### config.mk
export PLATFORM = ihp-sg13g2
export DESIGN_NAME = pipe_ex_mem_skid
export DESIGN_NICKNAME = d
export VERILOG_FILES = /design/src/rtl/pipe_ex_mem_skid.sv
export SDC_FILE = /design/constraint.sdc
export NUM_CORES = 1
export LEC_CHECK = 0
export ABC_AREA = 1
export BUFFER_PORTS_ARGS = -buffer_cell sg13g2_buf_2
export CORE_UTILIZATION = 55
export DETAILED_ROUTE_END_ITERATION = 12
export GPL_TIMING_DRIVEN = 0
export PLACE_DENSITY = 0.8
export REMOVE_ABC_BUFFERS = 1
export SYNTH_ARGS = -nofsm -noshare
export SYNTH_HDL_FRONTEND = slang
export SYNTH_SLANG_ARGS = --single-unit
### constraint.sdc
create_clock -name clk -period 3.6 [get_ports clk]
set_input_delay 0.18 -clock clk [delete_from_list [all_inputs] [get_ports clk]]
set_output_delay 0.18 -clock clk [all_outputs]
set_load 0.005 [all_outputs]
### src/rtl/pipe_ex_mem_skid.sv
// EX->MEM pipeline register with a one-entry skid buffer.
// The main entry drives the outputs directly; the skid entry absorbs one
// instruction when MEM stalls, so in_ready depends only on registered state.
// Ports:
//   clk, rst (async, active-high), flush (sync kill)
//   in_valid/in_ready + *_IN payload   : EX side handshake
//   out_valid/out_ready + *_OUT payload: MEM side handshake
//   STALL_CNT                          : saturating count of backpressure cycles
module pipe_ex_mem_skid #(
  parameter int WIDTH = 32,
  parameter int AW    = 5,
  parameter int CNT_W = 16
) (
  input  logic             clk,
  input  logic             rst,
  input  logic             flush,
  input  logic             in_valid,
  output logic             in_ready,
  input  logic             MEMWRITE_IN,
  input  logic             MEMTOREG_IN,
  input  logic             REGWRITE_IN,
  input  logic [WIDTH-1:0] RESULTOP_IN,
  input  logic [WIDTH-1:0] WRDATA_IN,
  input  logic [AW-1:0]    ARD_IN,
  output logic             out_valid,
  input  logic             out_ready,
  output logic             MEMWRITE_OUT,
  output logic             MEMTOREG_OUT,
  output logic             REGWRITE_OUT,
  output logic [WIDTH-1:0] RESULTOP_OUT,
  output logic [WIDTH-1:0] WRDATA_OUT,
  output logic [AW-1:0]    ARD_OUT,
  output logic [CNT_W-1:0] STALL_CNT
);

  typedef struct packed {
    logic             mw;
    logic             mr;
    logic             rw;
    logic [WIDTH-1:0] res;
    logic [WIDTH-1:0] wd;
    logic [AW-1:0]    ard;
  } pl_t;

  typedef enum logic [1:0] {EMPTY = 2'd0, ONE = 2'd1, FULL = 2'd2} state_t;

  state_t           state_q, state_d;
  pl_t              main_q, main_d, skid_q, skid_d, in_pl;
  logic [CNT_W-1:0] cnt_q, cnt_d;
  logic             push, pop;

  // Handshake flags come straight off the state register.
  assign out_valid = (state_q == ONE) || (state_q == FULL);
  assign in_ready  = (state_q == EMPTY) || (state_q == ONE);
  assign push      = in_valid & in_ready;
  assign pop       = out_valid & out_ready;

  assign in_pl = '{mw: MEMWRITE_IN, mr: MEMTOREG_IN, rw: REGWRITE_IN,
                   res: RESULTOP_IN, wd: WRDATA_IN, ard: ARD_IN};

  always_comb begin
    state_d = state_q;
    main_d  = main_q;
    skid_d  = skid_q;
    if (flush) begin
      state_d = EMPTY;
      main_d  = '0;
      skid_d  = '0;
    end else begin
      case (state_q)
        EMPTY: if (push) begin
          main_d  = in_pl;
          state_d = ONE;
        end
        ONE: begin
          if (push && !pop) begin
            skid_d  = in_pl;
            state_d = FULL;
          end else if (pop && !push) begin
            state_d = EMPTY;
          end else if (push && pop) begin
            main_d  = in_pl;
          end
        end
        FULL: if (pop) begin
          main_d  = skid_q;
          state_d = ONE;
        end
        default: state_d = EMPTY;
      endcase
    end
  end

  // Backpressure counter saturates and survives flush.
  always_comb begin
    cnt_d = cnt_q;
    if (out_valid && !out_ready && !(&cnt_q))
      cnt_d = cnt_q + CNT_W'(1);
  end

  always_ff @(posedge clk or posedge rst) begin
    if (rst) begin
      state_q <= EMPTY;
      main_q  <= '0;
      skid_q  <= '0;
      cnt_q   <= '0;
    end else begin
      state_q <= state_d;
      main_q  <= main_d;
      skid_q  <= skid_d;
      cnt_q   <= cnt_d;
    end
  end

  // Control bits are gated so a bubble never writes; data shows main as-is.
  assign MEMWRITE_OUT = main_q.mw & out_valid;
  assign MEMTOREG_OUT = main_q.mr & out_valid;
  assign REGWRITE_OUT = main_q.rw & out_valid;
  assign RESULTOP_OUT = main_q.res;
  assign WRDATA_OUT   = main_q.wd;
  assign ARD_OUT      = main_q.ard;
  assign STALL_CNT    = cnt_q;

endmodule

# --- After elaboration in Yosys (flattened, before gate mapping) ---
# Index checks and enable logic that the tools add are counted.
totals:
  output_inout_bits: 90
  inputBits: 77
  word_cells: 63
  register_bits: 162
op_classes:
  muxes: 16
  reduce_logical: 19
  addsub: 1
  n_eq_ne: 8
  bitwise: 5
op_table:
  columns: ["op", "count"]
  rows:
  - ["two-way mux 72 bit", 9]
  - ["case mux 72 bit (3 select lines)", 1]
  - ["adder 16 x 1 -> 16 bit (second input constant)", 1]
  - ["AND reduction 16 bit", 1]
  - ["inequality test 3 bit (second input constant)", 4]
  - ["two-way mux 2 bit", 5]
  - ["case mux 2 bit (3 select lines)", 1]
  - ["AND reduction 6 bit", 1]
  - ["bitwise AND 1 bit", 5]
  - ["logical AND 1 bit", 5]
  - ["zero test 1 bit", 4]
  - ["inequality test 4 x 2 -> 1 bit (second input constant)", 1]
  - ["nonzero test 2 bit", 2]
  - ["nonzero test 4 bit", 1]
  - ["inequality test 3 x 2 -> 1 bit (second input constant)", 1]
  - ["AND reduction 3 bit", 1]
  - ["== test 2 x 1 -> 1 bit (second input constant)", 1]
  - ["== test 2 bit (second input constant)", 1]
  - ["zero test 2 bit", 1]
  - ["logical OR 1 bit", 2]
  - ["AND reduction 2 bit", 1]

# --- Logic depth before layout (Yosys ltp) ---
# Gate-level depths: netlist (run 1).
logic_depth:
  ltp_word: 9
  depth_mapped: 13
  depth_no_buf: 10

# --- Worst setup path before layout (run 1) ---
# No wires, ideal clock.
synth_path:
  path_kind: "register to register"
  from: "register cnt_q[0], in the netlist STALL_CNT[0]"
  to: "register cnt_q[9], in the netlist STALL_CNT[9]"
  n_path_buf: 2
  t_required_ns: 3.480
  setup_ns: 0.120
  period_less_slack_ns: 1.627
  slack_ns: 1.973
  arrival_time_ns: 1.506
  stages_incl_launch_ff: 12
  cell_sequence: "dfrbpq_1 > nand2_2 > nor3_2 > nand4_1 > nor3_2 > nand4_1 > nor3_2 > nand3_1 > buf_4 > buf_16 > nand3_1 > nand2_1"
synth_between:
  elab_chain_len: 3
  elab_cells_between_ends: 4
  cone_classes: "1 x add/sub; 3 x reduce/logical"
synth_lines:
  columns: ["element", "line", "source"]
  rows:
  - ["from (decl)", "49", "logic [CNT_W-1:0] cnt_q, cnt_d;"]
  - ["from (signal assigned)", "111", "cnt_q <= cnt_d;"]
  - ["parallel branches: the longest is 3 deep, another holds adder 16 x 1 -> 16 bit", null, null]
# Several ways; the timed one is not identified.
# A chain may end at the register's enable or synchronous reset.

# --- Worst setup path after layout (run 1) ---
layout_path:
  from: "register state_q[1]"
  to: "register main_q, in the netlist RESULTOP_OUT[26]"
layout_between:
  elab_chain_len: 7
  elab_cells_between_ends: 21
  cone_classes: "7 x eq/ne; 2 x mux; 2 x bitwise; 10 x reduce/logical"
layout_lines:
  columns: ["element", "line", "source"]
  rows:
  - ["from (decl)", "47", "state_t state_q, state_d;"]
  - ["from (signal assigned)", "108", "state_q <= state_d;"]
  - ["== test 2 x 1 -> 1 bit, or another cell as far along", "53, 54, 70", null]
  - ["logical OR 1 bit, on equally long branches", "54, 53", null]
  - ["bitwise AND 1 bit, on equally long branches", "55, 56", null]
  - ["zero test 1 bit, on equally long branches", "79, 76", null]
  - ["logical AND 1 bit, on equally long branches", "79, 76", null]
  - ["inequality test 3 bit (no source line)", null, null]
  - ["AND reduction 6 bit (no source line)", null, null]
  - ["to (signal assigned)", "109", "main_q <= main_d;"]
  - ["to (decl)", "48", "pl_t main_q, main_d, skid_q, skid_d, in_pl;"]
# Parallel ways exist; a longest one is shown, timed or not.

==> reports/qor.yml, run 1 <==
grt_start_max_net_pins: 17
n_antenna_cell: 0
synth_area_per_cell_um2: 16.8
clock_path_buffers: 3
relSlewSlack: 0.890
ys_types: 22
violations: "max-fanout violations"
max_freq_mhz: 425
fin_nets: 1175
grtUsageTotal: 0.110
worstMarginPinSlew_ns: 0.277
yosys.area.top_type: "dfrbpq_1"
insertion_delay_ns: 0.37
synthCells: 841
drv_fanout: 1
peakVddDrop_mv: 3.35
ios: 167
io_buffers: 166
h-tree-depth: 5
period_share: 0.654
worst_slack_ns: 1.25
drv_slew: 0
crit_path_end_kind: "register"
taps: 0
antenna_found_initial: 0
cts_setup_buffers: 0
arrival_ns: 2.60
required_ns: 3.85
timing.setup.tns_ns: 0
place_inst: 1004
hpwl_mm: 23.3
layout-area-overhead-vs-synth_pct: 25.6
ys_top_cells_by_count: "nand2_1, dfrbpq_1, buf_1"
core_area_mm2: 0.0254
critPathMaxFanout: 8
start_kind: "register"
grt_pass1_vias: 6892
drt_iter0_markers: 393
drc: 0
ys_ff_latch: 162
synth_ff_type: "dfrbpq_1"
firstDrtPassIters: 5
initial_core_util: 0.557
numCtsBuffers: 49
fin_hold_ws_ns: 0.0122
syn-cell-area_mm2: 0.0141
overflow: 0
yosys-top-cells-area: "dfrbpq_1, mux2_1, nand2_1, buf_1, a22oi_1"
vias: 6664
clk_pin_slew_ns: 0.03
rows: 42
status: "finished, violations left"
synth-seq-area-share: 0.562
die_width_um: 195
pre_cts_ws_ns: 1.28
yosysMostFrequentCell: "nand2_1"
fin_cells: 1098
cts_tree: "built"
wl_per_cell_um: 29.0
drive_gt1_frac: 0.200
die_h_um: 195
finalPower_mw: 5.69
cts_root_buf: "buf_8"
min_path_type: "in2reg"
worst_clock_skew_ns: 0.00681
max-cap-violations: 0
dieArea_mm2: 0.0381
cellPowerDensity_mw_per_mm2: 321
synth.top_cell.area_share: 0.562
power.leakage_nw: 623
ant_nets: 0
period_minus_slack_ns: 2.35
rsz0062_at_grt: "no"
routed_wl_mm: 31.9
gp_congestion: 0.543
drt-vias-per-instance: 6.07
setup-violations-final: 0
worstSetupPathType: "reg2reg"
finalHoldViolCount: 0
grt_pass1_wl_mm: 48.7
yosysWarnings: 1
clkSinkCount: 162
[timing repair]
item | CTS | global route
hold buffers | 39 | 4
gates resized for setup | 0 | 0
hold endpoints to repair | 39 | 4
[placed cells by master, fill, tap and decap left out, drive strengths merged]
cell	count
and2	1
nor2b	4
o21ai	79
nand2	170
a21oi	5
nor2	15
buf	336
nor3	5
inv	92
nand4	2
xnor2	6
dfrbpq	162
xor2	3
dlygate4sd3	43
nand3	34
mux2	69
a22oi	72
[report_power, final]
part	internal [mW]	total (mW)	switching (mW)
Sequential	2.84	2.96	0.120
Combinational	0.416	0.817	0.400
Clock	1.32	1.91	0.596
[sequential cells by signal, indices dropped and copies added (netlist names)]
name	flops
WRDATA_OUT	32
RESULTOP_OUT	32
STALL_CNT	16
skid_q	72
state_q	2
ARD_OUT	5
main_q	3
[critical path, stage by stage (launching register included)]
cell and delay, ns:
dfrbpq_1 0.23, inv_1 0.11, nor2_1 0.14, buf_1 0.20
buf_1 0.19, nor2_1 0.13, inv_1 0.07, nand2_1 0.08
o21ai_1 0.10, and2_1 0.18, buf_1 0.17, buf_1 0.15
buf_1 0.27, mux2_1 0.22
[final cells by class]
class	instances	area [um2]
Clock inverter	2	10.9
Sequential cell	162	7940
Clock buffer	49	1500
Multi-Input combinational cell	465	4720
Inverter	90	490
Fill cell	1126	7630
Timing Repair Buffer	330	3090
[stage by stage]
step | util | cell area (um2)
floorplan | - | 13100
global placement | 0.577 | 14700
detailed placement | 0.612 | 15500
CTS | 0.697 | 17700
global route | 0.699 | 17700
finish | 0.699 | 17700
[kinds of logic (layout without fill, tap and decap cells)]
family / after synthesis / count (layout) / synth area share
AOI/OAI and AO/OA: 156 / 156 / 0.109
xor gates and xnor gates: 9 / 9 / 0.00924
buffers and inverters: 214 / 471 / 0.105
muxes: 69 / 69 / 0.0886
and+or+nand+nor: 231 / 231 / 0.127
DFF: 162 / 162 / 0.562
[metal layers]
| metal | routed length, um | up-vias | track usage |
|---|---|---|---|
| Metal1 | - | 3355 | - |
| Metal2 | 16500 | 3107 | 0.275 |
| Metal3 | 14200 | 200 | 0.172 |
| Metal4 | 1190 | 2 | 0.00290 |
| Metal5 | 9 | - | 0 |
[path summary, 6_finish.rpt]
| kind | startpoint | endpoint | slack (ns) | cells past startpoint |
|---|---|---|---|---|
| min in group asynchronous | rst | skid_q[47] | 0.34 | 4 |
| setup reg to reg | state_q[1] | RESULTOP_OUT[26] | 1.25 | 13 |
| hold reg to reg | skid_q[41] | skid_q[41] | 0.29 | 2 |
| hold / removal | RESULTOP_IN[13] | skid_q[50] | 0.01 | 3 |
| max in group asynchronous | rst | RESULTOP_OUT[28] | 2.71 | 6 |
| setup / recovery | state_q[1] | RESULTOP_OUT[26] | 1.25 | 13 |
Power figures use the tool's default switching activity.
==> run 2: changes to the inputs <==
--- a/config.mk
+++ b/config.mk
@@ -5,7 +5,7 @@
 export SDC_FILE = /design/constraint.sdc
 export NUM_CORES = 1
 export LEC_CHECK = 0
-export ABC_AREA = 1
+export ABC_AREA = 0
 export BUFFER_PORTS_ARGS = -buffer_cell sg13g2_buf_2
 export CORE_UTILIZATION = 55
 export DETAILED_ROUTE_END_ITERATION = 12
==> constraint.sdc (replaced) <==
create_clock -name clk -period 2.2 [get_ports clk]
set_input_delay 0.11 -clock clk [delete_from_list [all_inputs] [get_ports clk]]
set_output_delay 0.11 -clock clk [all_outputs]
set_load 0.005 [all_outputs]
==> run 2 against run 1 <==
Effect of this change: the flow still finishes with violations (max-fanout violations); sequential cell count is the same; sequential share of layout area shrank 1.9 points; design area grew 4.3%; sequential power grew 47%; die area grew 2.0%; combinational power shrank 16%; synthesized cell count grew 4.4%; area after synthesis grew 2.5%; worst hold slack gained 0.038 ns; critical path type unchanged.
==> reports/qor.yml, run 2 <==
status: "finished, violations left"
violations: "max-fanout violations"
die_h_um: 197  # +1.0%
yosysMostFrequentCell: "nand2_1"
register_area_mm2: 0.00794  # unchanged
clock_path_buffers: 3  # unchanged
worstMarginPinSlew_ns: 0.295  # +0.0179 ns
initial_core_util: 0.564  # +0.00695
layout_common_cells: "nand2_1, buf_2, dfrbpq_1"
worst_clock_skew_ns: 0.00503  # -0.00178 ns
synth_ff_type: "dfrbpq_1"
critPathMaxFanout: 8  # unchanged
finalHoldViolCount: 0  # unchanged
cts_setup_buffers: 0  # unchanged
gp_congestion: 0.518  # -4.6%
rr_startpoint: "state_q[1]"
firstDrtPassIters: 5  # unchanged
numCtsBuffers: 49  # unchanged
synth-seq-area-share: 0.548  # -0.0136
required_ns: 2.44  # -1.41 ns
pwr-share-seq: 0.532  # +0.012
ys_types: 25  # +14%
io_buffers: 166  # unchanged
fin_hold_ws_ns: 0.0506  # +0.0383 ns
clkSinkCount: 162  # unchanged
hpwl_mm: 24.2  # +4.2%
period_share: 0.805  # +0.152
setup-violations-final: 0  # unchanged
drt_iter0_markers: 456  # +16%
wl_per_cell_um: 29.1  # +0.27%
yosys.area.top_type: "dfrbpq_1"
min_path_type: "in2reg"
cts_tree: "built"
drv_slew: 0  # unchanged
start_kind: "register"
ios: 167  # unchanged
power_frac_comb: 0.084  # -0.059
rsz0062_at_grt: "no"
drive_gt1_frac: 0.187  # -0.0132
ys_top_cells_by_count: "nand2_1, dfrbpq_1, a21oi_1"
p_sw_mw: 1.40  # +25%
grtUsageTotal: 0.114  # +0.00440
synth.top_cell.area_share: 0.548  # -0.0136
grt_pass1_wl_mm: 51.6  # +5.9%
ant_nets: 0  # unchanged
cts_root_buf: "buf_8"
largest-register: "skid_q"
period_minus_slack_ns: 1.77  # -0.581 ns
ys_ff_latch: 162  # unchanged
arrival_ns: 2.02  # -0.58 ns
postPlaceCellArea_mm2: 0.0158  # +1.9%
final_common_cell: "nand2_1"
clk_pin_slew_ns: 0.03  # about the same
overflow: 0  # unchanged
vias: 7128  # +7.0%
antenna_found_initial: 0  # unchanged
h-tree-depth: 5  # unchanged
grt_start_max_net_pins: 17  # unchanged
p_sw_frac: 0.171  # -0.0247
routed_wl_mm: 33.6  # +5.4%
design_area_mm2: 0.0185  # +4.3%
p_int_mw: 6.77  # +48%
drt-vias-per-instance: 6.18  # +1.8%
yosysWarnings: 1  # unchanged
drc: 0  # unchanged
synth_area_per_cell_um2: 16.5  # -1.9%
hold_start: "in_valid"
die_width_um: 197  # +1.0%
cellPowerDensity_mw_per_mm2: 441  # +37%
multiInputGateArea_mm2: 0.00549  # +16%
syn-cell-area_mm2: 0.0145  # +2.5%
relSlewSlack: 0.882  # -0.00714
max-cap-violations: 0  # unchanged
insertion_delay_ns: 0.37  # about the same
startpoint: "state_q[1]"
fillCellCount: 1065  # -5.4%
max_freq_mhz: 564  # +33%
worstSetupPathType: "reg2reg"
rows: 42  # unchanged
power.leakage_nw: 605  # -2.9%
layout-area-overhead-vs-synth_pct: 27.8
n_antenna_cell: 0  # unchanged
core_area_mm2: 0.0257  # +1.2%
largest_reg_flops: 72  # unchanged
crit_path_end_kind: "register"
taps: 0  # unchanged
clock_power_share: 0.384  # +0.048
peakVddDrop_mv: 5.77  # +72%
drv_fanout: 1  # unchanged
grt_pass1_vias: 7198  # +4.4%
yosys-top-cells-area: "dfrbpq_1, nand2_1, mux2_1, a21oi_1, buf_1"
dieArea_mm2: 0.0389  # +2.0%
synthCells: 878  # +4.4%
fin_nets: 1231  # +4.8%
[run 2: cell types whose count changed after synthesis, moves of 7 or more]
cell and delta:
a22oi_1 -72, nand2_1 +130, nand3_1 -29, inv_1 -84, o21ai_1 -75, buf_2 +7
and2_1 +7, mux2_1 +8, a21oi_1 +146, nor2_1 -12
[run 2: final cells by class]
class                           instances  share of cell area
Multi-Input combinational cell        578               0.296
Inverter                                6             0.00176
Clock inverter                          2            0.000588
Sequential cell                       162               0.429
Clock buffer                           49              0.0812
Timing Repair Buffer                  357               0.191
[run 2: critical path, stage by stage (launching register included)]
cell and delay [ns]:
dfrbpq_1 0.25, nor2b_1 0.12, a21o_1 0.14, a221oi_1 0.13
buf_1 0.22, buf_1 0.27, buf_1 0.29, mux2_1 0.23
[run 2: repair_timing]
| action | 4_1_cts | 5_1_grt |
|---|---|---|
| hold endpoints to repair | 72 | 0 |
| hold buffers | 72 | 0 |
| gates resized for setup | 0 | 0 |
[run 2: per-stage QoR]
stage	std cells	power, mW	TNS (ns)	worst slack, ns	utilization
after floorplan	746	4.73	-344.26	-2.22	-
final	1154	8.16	0	0.428	0.721
after detailed placement	1031	4.97	0	0.312	0.616
after global routing	1154	8.38	0	0.332	0.721
after CTS	1154	8.18	0	0.438	0.721
after global placement	912	5.10	-801.78	-4.24	0.583
[run 2: path summary, 6_finish.rpt]
path | end | slack [ns] | cells past startpoint
max | ARD_OUT[4] | 0.43 | 7
max in group asynchronous | ARD_OUT[4] | 1.30 | 6
max reg2reg | ARD_OUT[4] | 0.43 | 7
min reg2reg | skid_q[18] | 0.29 | 2
min in group asynchronous | WRDATA_OUT[7] | 0.28 | 4
min | state_q[0] | 0.05 | 4
[run 2: metal layers]
layer	up-vias	routed length (um)	track usage
Metal3	240	14000	0.166
Metal5	-	0	0
Metal1	3511	-	-
Metal2	3377	18200	0.304
Metal4	0	1410	0.00205
[run 2: power by group through the flow]
stage,Combinational (mW),Sequential (mW),Clock (mW)
4_1_cts,0.682,4.34,3.15
5_1_grt,0.743,4.36,3.28
6_report,0.683,4.34,3.14
3_3_place_gp,0.687,4.41,0
3_5_place_dp,0.596,4.37,0
2_1_floorplan,0.350,4.38,0
[run 2: logic make-up (layout without fill, tap and decap cells)]
| logic type | Yosys count | in the layout | synth area share |
|---|---|---|---|
| flops | 162 | 162 | 0.548 |
| buf+inv | 138 | 414 | 0.0733 |
| xor+xnor | 6 | 6 | 0.00601 |
| mux | 77 | 77 | 0.0965 |
| simple gates | 336 | 336 | 0.176 |
| compound gates | 159 | 159 | 0.101 |
==> run 3: changes to the inputs <==
--- a/config.mk
+++ b/config.mk
@@ -5,12 +5,12 @@
 export SDC_FILE = /design/constraint.sdc
 export NUM_CORES = 1
 export LEC_CHECK = 0
-export ABC_AREA = 0
+export ABC_AREA = 1
 export BUFFER_PORTS_ARGS = -buffer_cell sg13g2_buf_2
-export CORE_UTILIZATION = 55
+export CORE_UTILIZATION = 50
 export DETAILED_ROUTE_END_ITERATION = 12
 export GPL_TIMING_DRIVEN = 0
-export PLACE_DENSITY = 0.8
+export PLACE_DENSITY = 0.77
 export REMOVE_ABC_BUFFERS = 1
 export SYNTH_ARGS = -nofsm -noshare
 export SYNTH_HDL_FRONTEND = slang
==> constraint.sdc (replaced) <==
create_clock -name clk -period 1.5 [get_ports clk]
set_input_delay 0.075 -clock clk [delete_from_list [all_inputs] [get_ports clk]]
set_output_delay 0.075 -clock clk [all_outputs]
set_load 0.005 [all_outputs]
==> run 3 against run 2 <==
Effect of this change: utilization decreased by 4.4 points; first-iteration DRC count decreased by 18%; critical path type unchanged; power increased by 72%; worst hold slack improved by 0.033 ns; clock power increased by 46%; via count decreased by 2.6%; the flow still finishes with violations (max-fanout violations); largest power group unchanged; critical endpoint is now STALL_CNT[8]; maximum frequency increased by 19%; clock-buffer cell count unchanged; wire length decreased by 3.2%; register-to-register slack got worse by 0.42 ns.
==> reports/qor.yml, run 3 (synthesis results as in run 1) <==
status: "finished, violations left"
violations: "max-fanout violations"
hpwl_mm: 22.6  # -6.7%
worstMarginPinSlew_ns: 0.250  # -0.0452 ns
cellPowerDensity_mw_per_mm2: 745  # +69%
max_stage_delay_ns: 0.20  # -0.09 ns
setup-violations-final: 0  # unchanged
drt_iter0_markers: 373  # -18%
wl_metal4_mm: 1.21  # -14%
grt_pass1_wl_mm: 50.4  # -2.3%
die_h_um: 203  # +3.0%
ios: 167  # unchanged
die_width_um: 203  # +3.0%
core_area_mm2: 0.0279  # +8.5%
max_freq_mhz: 671  # +19%
wl_metal2_mm: 17.0  # -6.8%
wl_per_cell_um: 28.1  # -3.5%
worstSetupPathType: "reg2reg"
cp_slowest_cell: "dfrbpq_2"
h-tree-depth: 5  # unchanged
overflow: 0  # unchanged
p_sw_mw: 2.75  # +97%
cp_cell_sequence: "inv_2, nor3_2, nand4_1, nor3_2, nand4_1, buf_2, nor3_2, nand3_1, buf_2, nand3_1, nand2_1"
numCtsBuffers: 49  # unchanged
rsz0062_at_grt: "yes"
power_frac_comb: 0.168  # +0.084
startpoint: "STALL_CNT[2]"
largest_reg_flops: 72  # unchanged
finalPower_mw: 14.1  # +72%
antenna_found_initial: 0  # unchanged
cts_root_buf: "buf_8"
power.leakage_nw: 737  # +22%
start_kind: "register"
largest-register: "skid_q"
drive_gt1_frac: 0.234  # +0.0468
crit_path_end_kind: "register"
critPathMaxFanout: 6  # -2
rr_startpoint: "STALL_CNT[2]"
cts_tree: "built"
postPlaceCellArea_mm2: 0.0155  # -2.1%
clock_power_share: 0.327  # -0.057
drv_slew: 0  # unchanged
place_inst: 999  # -3.1%
drv_fanout: 1  # unchanged
firstDrtPassIters: 4  # -1
dieArea_mm2: 0.0413  # +6.0%
relSlewSlack: 0.900  # +0.0180
min_path_type: "in2reg"
arrival_ns: 1.74  # -0.28 ns
finalHoldViolCount: 0  # unchanged
fin_nets: 1235  # +0.32%
p_int_mw: 11.3  # +67%
taps: 0  # unchanged
ant_nets: 0  # unchanged
max-cap-violations: 0  # unchanged
io_buffers: 166  # unchanged
hold_start: "in_valid"
layout-area-overhead-vs-synth_pct: 33.4
period_minus_slack_ns: 1.49  # -0.283 ns
timing.setup.tns_ns: 0  # unchanged
grt_pass1_vias: 7101  # -1.3%
gp_congestion: 0.532  # +2.9%
grt_start_max_net_pins: 17  # unchanged
final_common_cell: "buf_2"
crit_top_cell: "nor3_2"
vias: 6946  # -2.6%
grtUsageTotal: 0.104  # -0.00974
clkSinkCount: 162  # unchanged
fin_cells: 1158  # +0.35%
pwr-share-seq: 0.505  # -0.027
required_ns: 1.75  # -0.69 ns
design_area_mm2: 0.0189  # +1.9%
drt-vias-per-instance: 6.00  # -2.9%
clock_path_buffers: 3  # unchanged
routed_wl_mm: 32.5  # -3.2%
rows: 44  # +4.8%
worst_clock_skew_ns: 0.00645  # +0.00143 ns
drc: 0  # unchanged
period_share: 0.993  # +0.187
initial_core_util: 0.507  # -0.0567
n_antenna_cell: 0  # unchanged
insertion_delay_ns: 0.37  # about the same
peakVddDrop_mv: 15.7  # +170%
p_sw_frac: 0.196  # +0.0244
dr_wl_metal3_mm: 14.4  # +2.5%
clk_pin_slew_ns: 0.03  # about the same
layout_common_cells: "buf_2, nand2_1, dfrbpq_1"
run 3: cell count changes in the layout (fill, tap and decap cells not counted), moves of 9 or more:
cell and delta:
inv_1 +80, buf_2 +14, nand3_1 +29, nor2_1 +9, nand2_1 -133, buf_8 +15
o21ai_1 +75, a22oi_1 +72, a21oi_1 -146
run 3: worst paths after layout:
check	to	slack, ns	cells past startpoint
setup / recovery	STALL_CNT[8]	0.01	11
hold / removal	state_q[0]	0.08	5
setup reg to reg	STALL_CNT[8]	0.01	11
hold reg to reg	skid_q[46]	0.29	2
max in group asynchronous	skid_q[28]	0.69	6
min in group asynchronous	STALL_CNT[1]	0.22	4
run 3: routing by layer:
metal,vias up,part of all wire,global-route usage
Metal1,3484,-,-
Metal2,3262,0.52,0.263
Metal3,200,0.44,0.164
Metal4,0,0.037,0.00108
Metal5,-,0,0
run 3: layout make-up:
cell class                      instances  area, um2
Clock buffer                           49       1500
Fill cell                            1224       9000
Timing Repair Buffer                  390       4160
Sequential cell                       162       7950
Clock inverter                          2       10.9
Multi-Input combinational cell        465       4740
Inverter                               90        501
run 3: through the flow:
step           setup slack, ns  utilization  hold slack (ns)
6_report                0.0106        0.677           0.0840
5_1_grt                 -0.111        0.677           0.0907
4_1_cts                -0.0573        0.669           0.0439
3_5_place_dp             -1.05        0.556            0.266
3_3_place_gp             -4.55        0.526            0.264
2_1_floorplan            -2.32            -            0.197
run 3: timing repair:
action	4_1_cts	5_1_grt
gates resized for setup	67	21
endpoints found under the hold margin	92	0
setup buffers	18	21
pin swaps	11	23
hold buffers	75	0
endpoints found under the setup margin	132	107
run 3: critical path: cells and delay by family, from the launching register on:
family	cells	cell delay (ns)
and+or+nand+nor	8	0.88
buffers and inverters	3	0.31
DFF	1	0.20
run 3: power groups by stage:
stage / Combinational [mW] / Sequential (mW) / Clock [mW]
final: 2.36 / 7.10 / 4.59
after floorplan: 1.14 / 7.13 / 0
after global routing: 2.55 / 7.15 / 4.81
after detailed placement: 1.88 / 7.13 / 0
after global placement: 1.98 / 7.20 / 0
after CTS: 2.27 / 7.09 / 4.62
